===== src/rtl/sx3_i2c_target_regs.sv =====
// I2C target holding the SX3 control/status registers that feed the *_osc nets.
// Ports:
//   clk_osc, reset_n_HFCLKOUT        48 MHz clock, async active-low reset
//   scl_i, sda_i                     raw pad levels
//   sda_oe_o                         1 = pull SDA low
//   pll_lock_i, cam_fifo_overflow_i  asynchronous status inputs
//   cam_app_en_osc .. slfifo_st_audrst_osc  CTRL bits 0..3
//   still_cap_en_osc                 one-clock still capture pulse
//   img_wt_osc, img_ht_osc, line_blanking_osc, vid_fps_osc  image configuration
module sx3_i2c_target_regs #(
    parameter logic [6:0]  DEV_ADDR = 7'h18,
    parameter int unsigned FILT_LEN = 3,
    parameter logic [7:0]  ID_VALUE = 8'hA5
) (
    input  logic        clk_osc,
    input  logic        reset_n_HFCLKOUT,
    input  logic        scl_i,
    input  logic        sda_i,
    output logic        sda_oe_o,
    input  logic        pll_lock_i,
    input  logic        cam_fifo_overflow_i,
    output logic        cam_app_en_osc,
    output logic        aud_app_en_osc,
    output logic        slfifo_st_vidrst_osc,
    output logic        slfifo_st_audrst_osc,
    output logic        still_cap_en_osc,
    output logic [15:0] img_wt_osc,
    output logic [15:0] img_ht_osc,
    output logic [15:0] line_blanking_osc,
    output logic [7:0]  vid_fps_osc
);

    localparam int unsigned CNT_W = (FILT_LEN > 1) ? $clog2(FILT_LEN) : 1;

    typedef enum logic [3:0] {
        ST_IDLE, ST_ADDR, ST_ADDR_ACK, ST_REG, ST_REG_ACK,
        ST_WDATA, ST_WDATA_ACK, ST_RDATA, ST_RDATA_ACK
    } state_t;

    // index 0 = SCL, index 1 = SDA
    logic [1:0]            meta, sync, filt, filt_d;
    logic [1:0][CNT_W-1:0] cnt;
    logic [1:0]            pll_ff, ovf_ff;

    state_t      state, state_nxt;
    logic [3:0]  bit_cnt;
    logic [7:0]  shift, ptr, rd_byte, rd_shift, rd_addr, rd_val;
    logic        rw, mack, oe_nxt;
    logic        cnt_clr, rw_load, ptr_load, ptr_inc, wr_en, rd_load, drv_start, drv_shift;

    logic [3:0]  ctrl;
    logic [7:0]  wt_lo, ht_lo, lb_lo, fps;
    logic [15:0] img_wt, img_ht, lb;
    logic        ovf;

    logic scl_rise, scl_fall, sda_rise, sda_fall, start_c, stop_c, byte_done, counting;

    // Synchronizers and glitch filters; a new level needs FILT_LEN identical samples.
    always_ff @(posedge clk_osc or negedge reset_n_HFCLKOUT) begin
        if (!reset_n_HFCLKOUT) begin
            meta   <= 2'b11;
            sync   <= 2'b11;
            filt   <= 2'b11;
            filt_d <= 2'b11;
            cnt    <= '0;
            pll_ff <= 2'b00;
            ovf_ff <= 2'b00;
        end else begin
            meta   <= {sda_i, scl_i};
            sync   <= meta;
            filt_d <= filt;
            pll_ff <= {pll_ff[0], pll_lock_i};
            ovf_ff <= {ovf_ff[0], cam_fifo_overflow_i};
            for (int i = 0; i < 2; i++) begin
                if (sync[i] == filt[i]) begin
                    cnt[i] <= '0;
                end else if (cnt[i] == CNT_W'(FILT_LEN - 1)) begin
                    filt[i] <= sync[i];
                    cnt[i]  <= '0;
                end else begin
                    cnt[i] <= cnt[i] + CNT_W'(1);
                end
            end
        end
    end

    assign scl_rise  = filt[0] & ~filt_d[0];
    assign scl_fall  = ~filt[0] & filt_d[0];
    assign sda_rise  = filt[1] & ~filt_d[1];
    assign sda_fall  = ~filt[1] & filt_d[1];
    assign start_c   = sda_fall & filt[0];
    assign stop_c    = sda_rise & filt[0];
    assign byte_done = (bit_cnt == 4'd8);
    assign counting  = (state == ST_ADDR) || (state == ST_REG) ||
                       (state == ST_WDATA) || (state == ST_RDATA);

    // FSM state register
    always_ff @(posedge clk_osc or negedge reset_n_HFCLKOUT) begin
        if (!reset_n_HFCLKOUT) state <= ST_IDLE;
        else                   state <= state_nxt;
    end

    // Next state, SDA drive and datapath strobes; SDA only moves on SCL falling edges.
    always_comb begin
        state_nxt = state;
        oe_nxt    = sda_oe_o;
        cnt_clr   = 1'b0;
        rw_load   = 1'b0;
        ptr_load  = 1'b0;
        ptr_inc   = 1'b0;
        wr_en     = 1'b0;
        rd_load   = 1'b0;
        rd_addr   = ptr;
        drv_start = 1'b0;
        drv_shift = 1'b0;
        if (stop_c) begin
            state_nxt = ST_IDLE;
            oe_nxt    = 1'b0;
        end else if (start_c) begin
            state_nxt = ST_ADDR;
            oe_nxt    = 1'b0;
            cnt_clr   = 1'b1;
        end else if (scl_fall) begin
            case (state)
                ST_ADDR: if (byte_done) begin
                    if (shift[7:1] == DEV_ADDR) begin
                        state_nxt = ST_ADDR_ACK;
                        oe_nxt    = 1'b1;
                        rw_load   = 1'b1;
                        rd_load   = 1'b1;
                    end else begin
                        state_nxt = ST_IDLE;
                    end
                end
                ST_ADDR_ACK: begin
                    cnt_clr = 1'b1;
                    if (rw) begin
                        state_nxt = ST_RDATA;
                        oe_nxt    = ~rd_byte[7];
                        drv_start = 1'b1;
                    end else begin
                        state_nxt = ST_REG;
                        oe_nxt    = 1'b0;
                    end
                end
                ST_REG: if (byte_done) begin
                    state_nxt = ST_REG_ACK;
                    oe_nxt    = 1'b1;
                    ptr_load  = 1'b1;
                end
                ST_REG_ACK, ST_WDATA_ACK: begin
                    state_nxt = ST_WDATA;
                    oe_nxt    = 1'b0;
                    cnt_clr   = 1'b1;
                end
                ST_WDATA: if (byte_done) begin
                    state_nxt = ST_WDATA_ACK;
                    oe_nxt    = 1'b1;
                    wr_en     = 1'b1;
                    ptr_inc   = 1'b1;
                end
                ST_RDATA: begin
                    if (byte_done) begin
                        // release for the master's ACK and prefetch the next byte
                        state_nxt = ST_RDATA_ACK;
                        oe_nxt    = 1'b0;
                        rd_load   = 1'b1;
                        rd_addr   = ptr + 8'd1;
                    end else begin
                        oe_nxt    = ~rd_shift[7];
                        drv_shift = 1'b1;
                    end
                end
                ST_RDATA_ACK: begin
                    if (mack) begin
                        state_nxt = ST_RDATA;
                        ptr_inc   = 1'b1;
                        cnt_clr   = 1'b1;
                        oe_nxt    = ~rd_byte[7];
                        drv_start = 1'b1;
                    end else begin
                        state_nxt = ST_IDLE;
                        oe_nxt    = 1'b0;
                    end
                end
                default: ;
            endcase
        end
    end

    // Bit counter, shifters, pointer and SDA drive
    always_ff @(posedge clk_osc or negedge reset_n_HFCLKOUT) begin
        if (!reset_n_HFCLKOUT) begin
            bit_cnt  <= 4'd0;
            shift    <= 8'h00;
            rw       <= 1'b0;
            mack     <= 1'b0;
            ptr      <= 8'h00;
            rd_byte  <= 8'h00;
            rd_shift <= 8'h00;
            sda_oe_o <= 1'b0;
        end else begin
            sda_oe_o <= oe_nxt;
            if (cnt_clr) begin
                bit_cnt <= 4'd0;
            end else if (scl_rise && counting && !byte_done) begin
                bit_cnt <= bit_cnt + 4'd1;
                shift   <= {shift[6:0], filt[1]};
            end
            if (scl_rise && state == ST_RDATA_ACK) mack <= ~filt[1];
            if (rw_load) rw <= shift[0];
            if (ptr_load)     ptr <= shift;
            else if (ptr_inc) ptr <= ptr + 8'd1;
            if (rd_load) rd_byte <= rd_val;
            if (drv_start)      rd_shift <= {rd_byte[6:0], 1'b0};
            else if (drv_shift) rd_shift <= {rd_shift[6:0], 1'b0};
        end
    end

    // Register file; 16-bit values commit on the hi byte together with the staged lo byte
    always_ff @(posedge clk_osc or negedge reset_n_HFCLKOUT) begin
        if (!reset_n_HFCLKOUT) begin
            ctrl   <= 4'h3;
            wt_lo  <= 8'h00;
            ht_lo  <= 8'h00;
            lb_lo  <= 8'h00;
            img_wt <= 16'h0780;
            img_ht <= 16'h0500;
            lb     <= 16'h0000;
            fps    <= 8'h1E;
            ovf    <= 1'b0;
            still_cap_en_osc <= 1'b0;
        end else begin
            still_cap_en_osc <= wr_en && (ptr == 8'h01) && shift[0];
            if (wr_en) begin
                case (ptr)
                    8'h00: ctrl   <= shift[3:0];
                    8'h02: wt_lo  <= shift;
                    8'h03: img_wt <= {shift, wt_lo};
                    8'h04: ht_lo  <= shift;
                    8'h05: img_ht <= {shift, ht_lo};
                    8'h06: fps    <= shift;
                    8'h07: lb_lo  <= shift;
                    8'h08: lb     <= {shift, lb_lo};
                    default: ;
                endcase
            end
            // set has priority over the write-one-to-clear
            if (ovf_ff[1])                                     ovf <= 1'b1;
            else if (wr_en && (ptr == 8'h09) && shift[1])      ovf <= 1'b0;
        end
    end

    // Read mux
    always_comb begin
        rd_val = 8'h00;
        case (rd_addr)
            8'h00: rd_val = {4'h0, ctrl};
            8'h02: rd_val = img_wt[7:0];
            8'h03: rd_val = img_wt[15:8];
            8'h04: rd_val = img_ht[7:0];
            8'h05: rd_val = img_ht[15:8];
            8'h06: rd_val = fps;
            8'h07: rd_val = lb[7:0];
            8'h08: rd_val = lb[15:8];
            8'h09: rd_val = {6'b0, ovf, pll_ff[1]};
            8'h0A: rd_val = ID_VALUE;
            default: rd_val = 8'h00;
        endcase
    end

    assign cam_app_en_osc       = ctrl[0];
    assign aud_app_en_osc       = ctrl[1];
    assign slfifo_st_vidrst_osc = ctrl[2];
    assign slfifo_st_audrst_osc = ctrl[3];
    assign img_wt_osc           = img_wt;
    assign img_ht_osc           = img_ht;
    assign line_blanking_osc    = lb;
    assign vid_fps_osc          = fps;

endmodule

===== config.mk =====
export PLATFORM = ihp-sg13g2
export DESIGN_NAME = sx3_i2c_target_regs
export DESIGN_NICKNAME = d
export VERILOG_FILES = /design/src/rtl/sx3_i2c_target_regs.sv
export SDC_FILE = /design/constraint.sdc
export NUM_CORES = 1
export LEC_CHECK = 0
export BUFFER_PORTS_ARGS = -buffer_cell sg13g2_buf_2
export CAP_MARGIN = 30
export CELL_PAD_IN_SITES_DETAIL_PLACEMENT = 1
export CELL_PAD_IN_SITES_GLOBAL_PLACEMENT = 1
export CORE_MARGIN = 20
export CORE_UTILIZATION = 45
export DETAILED_ROUTE_END_ITERATION = 16
export HOLD_SLACK_MARGIN = 0.08
export PLACE_DENSITY_LB_ADDON = 0.1
export RECOVER_POWER = 100
export SKIP_LAST_GASP = 1
export SYNTH_ARGS = -nofsm -noshare
export SYNTH_HDL_FRONTEND = slang
export SYNTH_SLANG_ARGS = --single-unit

===== constraint.sdc =====
create_clock -name clk_osc -period 3.5 [get_ports clk_osc]
set_input_delay 0.7 -clock clk_osc [delete_from_list [all_inputs] [get_ports clk_osc]]
set_output_delay 0.7 -clock clk_osc [all_outputs]
set_load 0.02 [all_outputs]

==> results.json, run 1 <==
{
  "status": "complete, but fails checks",
  "cpPeakStageDelay_ps": 390,
  "die_area_um2": 43400,
  "finalSetupViolations": 0,
  "core.rowCount": 43,
  "hp-class": "reg2reg",
  "reg2reg_slack_ps": 1190,
  "reg2reg_depth": 8,
  "setup_tns_ps": 0,
  "antenna_left": 0,
  "tapCellCount": 0,
  "hpwl_um": 22400,
  "synth_area_per_cell_um2": 18.9,
  "multi_input_area_um2": 4900,
  "synth_area_um2": 12700,
  "cts_max_path_buffers": 3,
  "drv_slew": 0,
  "cts_setup_buffers": 0,
  "post-route-min-period_ps": 2310,
  "cts_resized": 0,
  "leakage_nw": 809,
  "layout.nets": 808,
  "rsz0062_at_grt": "no",
  "drive_above_1_share": 0.0723,
  "max_slew_margin": 0.672,
  "antennaDiodeCount": 0,
  "antenna_found_initial": 0,
  "worstReg2RegEnd": "img_wt_osc[15]",
  "tightest_slew_ps": 822,
  "avgRoutedWirePerCell_um": 35.8,
  "regArea_um2": 7050,
  "drv_fanout": 1,
  "max_freq_ghz": 0.433,
  "fp.dieW_um": 208,
  "critical_path_buf_inv_count": 2,
  "grt_max_degree": 17,
  "critPathLaunch": "bit_cnt[0]",
  "synth_cell_types": 36,
  "yosysWarnings": 1,
  "synthCells": 675,
  "hp-start": "meta[1]",
  "cts_root_buffer": "buf_8",
  "drc": 0,
  "floorplan.initialDensity": 0.467,
  "vdd_drop_max_mv": 2.90,
  "insertion_delay_ps": 380,
  "num_vias": 5490,
  "worstSetupStartpointType": "flip-flop",
  "htree_levels": 5,
  "routed_wl_um": 29200,
  "worstReg2RegStart": "bit_cnt[0]",
  "drtIter0Drc": 288,
  "skew_ps": 24.2,
  "hold_path_end": "sync[1]",
  "finalCritPeriodShare": 0.660,
  "coreArea_um2": 27300,
  "arrival_ps": 2570,
  "synthesis.nets": 681,
  "ys_seq_area_frac": 0.553,
  "cts_hold_buf": 0,
  "power.density_nw_per_um2": 333,
  "max_cap_violations": 0,
  "pin_count": 68,
  "holdPathStages": 0,
  "area_growth_pct": 15.3,
  "path_clk_slew_ps": 30,
  "worst_path_max_delay_cell": "nor4_1",
  "grt_pass1_wl_um": 44400,
  "synth-seq-cells": 144,
  "fillCellCount": 1727,
  "finalHoldViolations": 0,
  "overflow": 0,
  "gp_congestion": 0.500,
  "synthFlopType": "dfrbpq_1",
  "drtPass1Iterations": 4,
  "p_total_mw": 4.90,
  "grt_usage": 0.0919,
  "grt_pass1_vias": 5950,
  "portBuffers": 67,
  "cp-end-kind": "flip-flop",
  "cts.sinks": 144,
  "violations": "fanout limit",
  "crit_type": "reg2reg",
  "crit_path_max_fanout": 8,
  "cts_tree": "done",
  "crit_family": "simple AND/OR/NAND/NOR gates",
  "viasPerCell": 6.73,
  "worstPathCellList": "or2_1 -> nor4_1 -> nand2_1 -> nor3_1 -> nand2_1 -> buf_1 -> buf_1 -> mux2_1",
  "die_h_um": 208,
  "crit_required_ps": 3760,
  "cts_made_buffers": 49
}
[through the flow]
step / hold slack (ps) / util / worst slack [ps] / cell area [um2] / cells
2_1_floorplan: 184 / - / 2070 / 12700 / 675
3_3_place_gp: 184 / 0.486 / 1480 / 13300 / 751
3_5_place_dp: 185 / 0.486 / 1420 / 13300 / 751
4_1_cts: 190 / 0.545 / 1410 / 14900 / 816
5_1_grt: 192 / 0.538 / 1080 / 14700 / 816
6_report: 190 / 0.538 / 1190 / 14700 / 816
[synthesized netlist by cell type (4+ instances only)]
master / n / area (um2)
buf_2: 14 / 127
nor2b_1: 10 / 90.7
nand2b_1: 9 / 81.6
nor3_1: 16 / 145
nand3_1: 14 / 127
nand4_1: 10 / 109
buf_4: 7 / 102
nand3b_1: 5 / 63.5
nand2_1: 66 / 479
buf_1: 27 / 196
dfrbpq_1: 144 / 7050
a22oi_1: 32 / 347
mux2_1: 90 / 1630
a21oi_1: 24 / 218
a221oi_1: 8 / 116
or2_1: 6 / 54.4
and2_1: 14 / 127
inv_1: 38 / 207
o21ai_1: 63 / 572
a21o_1: 10 / 127
xnor2_1: 4 / 58.1
nor2_1: 34 / 247
buf_8: 4 / 94.3
[area by class of cell]
| cell class | count | share of cell area |
|---|---|---|
| inverters | 39 | 0.0146 |
| clock buffers | 49 | 0.102 |
| flip-flops and latches | 144 | 0.480 |
| repair buffers | 128 | 0.0637 |
| multi-input cells | 440 | 0.334 |
| clock inverters | 16 | 0.00592 |
[registers in the layout, summed over array words and instances, names as in the netlist, 4 cells and up]
| register | count |
|---|---|
| ht_lo | 8 |
| lb_lo | 8 |
| rd_shift | 7 |
| rd_byte | 8 |
| state | 4 |
| cnt | 4 |
| shift | 8 |
| vid_fps_osc | 8 |
| ptr | 8 |
| img_ht_osc | 16 |
| wt_lo | 8 |
| ctrl | 4 |
| line_blanking_osc | 16 |
| bit_cnt | 4 |
| img_wt_osc | 16 |
[logic make-up after synthesis]
family	Yosys count	synth area share
mux	90	0.128
compound gates	138	0.109
buf+inv	91	0.0575
simple gates	205	0.144
flops	144	0.553
xor+xnor	7	0.00797
[metal layers]
metal / share of wire / global-route usage / routed length [um] / vias to the layer above
Metal5: 0 / 0 / 0 / -
Metal4: 0.022 / 0.000620 / 654 / 0
Metal3: 0.47 / 0.155 / 13700 / 84
Metal2: 0.51 / 0.219 / 14900 / 2664
Metal1: - / - / - / 2742
[cell usage in the layout, fill, tap and decap left out, types with 14 or more instances in the layout]
master,count
o21ai_1,63
a22oi_1,32
buf_16,16
nor2_1,34
and2_1,14
dfrbpq_1,144
a21oi_1,25
buf_8,33
nand3_1,14
nand2_1,67
buf_1,124
mux2_1,90
inv_1,54
nor3_1,18
[worst max-delay path by stage]
stage               slack, ps              endpoint  depth (start not counted)
floorplan                2070              ht_lo[7]                          9
global placement         1480  line_blanking_osc[4]                          8
detailed placement       1420  line_blanking_osc[4]                          8
CTS                      1410  line_blanking_osc[4]                          8
global route             1080        img_wt_osc[15]                          8
finish                   1190        img_wt_osc[15]                          8
[where the power goes]
part | switching (mW) | internal (mW)
combinational | 0.276 | 0.167
clock | 0.605 | 1.37
sequential | 0.0985 | 2.38
total | 0.980 | 3.92
Note: power is estimated with default switching activity, not from simulation.
==> inputs of run 2 (changes only) <==
Settings changed: ABC_AREA from default to 1.
Clock period 3.5 ns to 2.4 ns, I/O delays scaled along.
==> results.json, run 2 <==
{
  "status": "complete, but fails checks",
  "violations": "fanout limit",
  "synthTopCellsByArea": "dfrbpq_1 57%, nand2_1 9.4%, o21ai_1 7.9%",
  "finalSetupViolations": 0,
  "reg2reg_slack_ps": 210,
  "layout_commonest_cell": "nand2_1",
  "final_util": 0.538,
  "hp-class": "reg2reg",
  "max_freq_ghz": 0.457,
  "finalHoldViolations": 0,
  "layout.nets": 904,
  "synth_common_cells": "160 x nand2_1, 144 x dfrbpq_1, 108 x o21ai_1",
  "synth_area_um2": 12300,
  "synthFlopType": "dfrbpq_1",
  "reg2reg_depth": 12,
  "finalCritPeriodShare": 0.911,
  "cp-end-kind": "flip-flop",
  "vdd_drop_max_mv": 4.45,
  "skew_ps": 7.23,
  "grt_max_degree": 17,
  "pwr-share-comb": 0.060,
  "p_int_mw": 5.55,
  "wl_metal4_um": 484,
  "grt_usage": 0.0928,
  "worstReg2RegEnd": "rd_byte[2]",
  "synth_top_cell_by_area": "dfrbpq_1",
  "core.rowCount": 43,
  "drive_above_1_share": 0.0844,
  "path_clk_slew_ps": 30,
  "worstReg2RegStart": "state[2]",
  "cts_tree": "done",
  "routed_wl_um": 29100,
  "max_slew_margin": 0.823,
  "critPathLaunch": "state[2]",
  "pin_count": 68,
  "drtIter0Drc": 296,
  "dp.cells": 847,
  "avgRoutedWirePerCell_um": 31.9,
  "antenna_found_initial": 0,
  "max_cap_violations": 0,
  "die_h_um": 206,
  "crit_end": "rd_byte[2]",
  "overflow": 0,
  "worstSetupStartpointType": "flip-flop",
  "fp.dieW_um": 206,
  "yosysWarnings": 1,
  "power.share.switching": 0.190,
  "fin_cells": 912,
  "antennaDiodeCount": 0,
  "cts_max_path_buffers": 3,
  "p_total_mw": 6.85,
  "cts_resized": 0,
  "htree_levels": 5,
  "viasPerCell": 6.33,
  "holdPathStages": 0,
  "leakage_nw": 770,
  "pre_cts_slack_ps": 283,
  "die_area_um2": 42200,
  "cts.sinks": 144,
  "synth_xor_area_frac": 0.00353,
  "cts_setup_buffers": 0,
  "insertion_delay_ps": 370,
  "synth_top_area_share": 0.572,
  "drtPass1Iterations": 4,
  "hpwl_um": 22300,
  "drv_slew": 0,
  "portBuffers": 67,
  "synth-seq-cells": 144,
  "mostFrequentLayoutCells": "160 x nand2_1, 144 x dfrbpq_1, 123 x buf_1, 108 x o21ai_1, 92 x inv_1",
  "synth_cell_types": 33,
  "grt_pass1_vias": 6038,
  "synthCells": 760,
  "synthesis.nets": 766,
  "switching_power_mw": 1.30,
  "synth_compound_area_frac": 0.107,
  "synth_comb_area_leader": "simple AND/OR/NAND/NOR gates",
  "power.density_nw_per_um2": 475,
  "drc": 0,
  "floorplan.initialDensity": 0.459,
  "post-route-min-period_ps": 2190,
  "metal3_length_um": 13600,
  "rsz0062_at_grt": "no",
  "setup_tns_ps": 0,
  "cts_made_buffers": 49,
  "drv_fanout": 1,
  "synth_mux_area_frac": 0.0235,
  "setup_ws_ps": 213,
  "yosys.area_share.simple": 0.225,
  "yosysMostFrequentCell": "nand2_1",
  "gp_congestion": 0.515,
  "cts_root_buffer": "buf_8",
  "num_vias": 5774,
  "area_growth_pct": 17.1,
  "grt_pass1_wl_um": 43600,
  "arrival_ps": 2440,
  "tightest_slew_ps": 443,
  "ys_seq_area_frac": 0.572,
  "coreArea_um2": 26800,
  "fillCellCount": 1809,
  "synth_area_per_cell_um2": 16.2,
  "pwr-share-seq": 0.520,
  "cts_hold_buf": 0,
  "antenna_left": 0,
  "tapCellCount": 0,
  "crit_type": "reg2reg",
  "crit_required_ps": 2650,
  "metal2_length_um": 15000,
  "crit_path_max_fanout": 8,
  "p_clk_frac": 0.421
}
-- run 2: cell count changes after synthesis, sizes merged, moves of 10 or more --
cell	delta
a22oi	-22
nand4	+16
nand3	+17
and2	-10
o21ai	+45
nor2	+34
mux2	-74
nand2	+100
buf	-12
inv	+40
-- run 2: worst max-delay path, stage by stage (launching register included) --
cell,delay (ps)
dfrbpq_1,240
nand2_1,110
nor2_2,120
nand3_1,340
o21ai_1,280
and2_1,240
buf_1,210
nand3_1,210
nor2_1,120
nor2_1,60
nand2_1,40
nor3_1,40
nor2_1,50
-- run 2: cell type report --
| cell class | instances | area (um2) | share of cell area |
|---|---|---|---|
| clock buffer | 49 | 1500 | 0.104 |
| clock inverter | 16 | 87.1 | 0.00603 |
| inverter | 79 | 439 | 0.0304 |
| multi-input combinational | 497 | 4420 | 0.306 |
| sequential | 144 | 7050 | 0.489 |
| timing repair buffer | 127 | 929 | 0.0644 |
-- run 2: routing by layer --
layer | GRT usage | up-vias | share of wire
Metal5 | 0 | - | 0
Metal4 | 0.000640 | 0 | 0.017
Metal3 | 0.155 | 93 | 0.47
Metal2 | 0.224 | 2775 | 0.52
Metal1 | - | 2906 | -
-- run 2: power groups by stage --
stage          logic (mW)  registers (mW)  clock network, mW
4_1_cts             0.415            3.57               2.90
2_1_floorplan       0.247            3.54                  0
6_report            0.409            3.56               2.88
3_3_place_gp        0.400            3.58                  0
5_1_grt             0.457            3.58               3.03
3_5_place_dp        0.412            3.59                  0
-- run 2: how the worst min path moves through the flow --
stage	start	to	slack, ps
CTS	cam_fifo_overflow_i	ovf_ff[0]	180
global placement	ovf_ff[0]	ovf_ff[1]	190
detailed placement	meta[1]	sync[1]	190
finish	pll_ff[0]	pll_ff[1]	190
floorplan	ovf_ff[0]	ovf_ff[1]	180
global route	cam_fifo_overflow_i	ovf_ff[0]	170
-- run 2: metrics by stage --
step / area, um2 / hold WS (ps)
6_report: 14400 / 191
3_5_place_dp: 13000 / 186
4_1_cts: 14600 / 184
5_1_grt: 14400 / 174
3_3_place_gp: 13000 / 185
2_1_floorplan: 12300 / 184
-- run 2: logic make-up (layout without fill, tap and decap cells) --
family / Yosys count / in the layout
AND/OR/NAND/NOR: 336 / 336
flip-flops: 144 / 144
AO/OA/AOI/OAI: 142 / 142
buffers and inverters: 119 / 271
multiplexers: 16 / 16
XOR/XNOR: 3 / 3
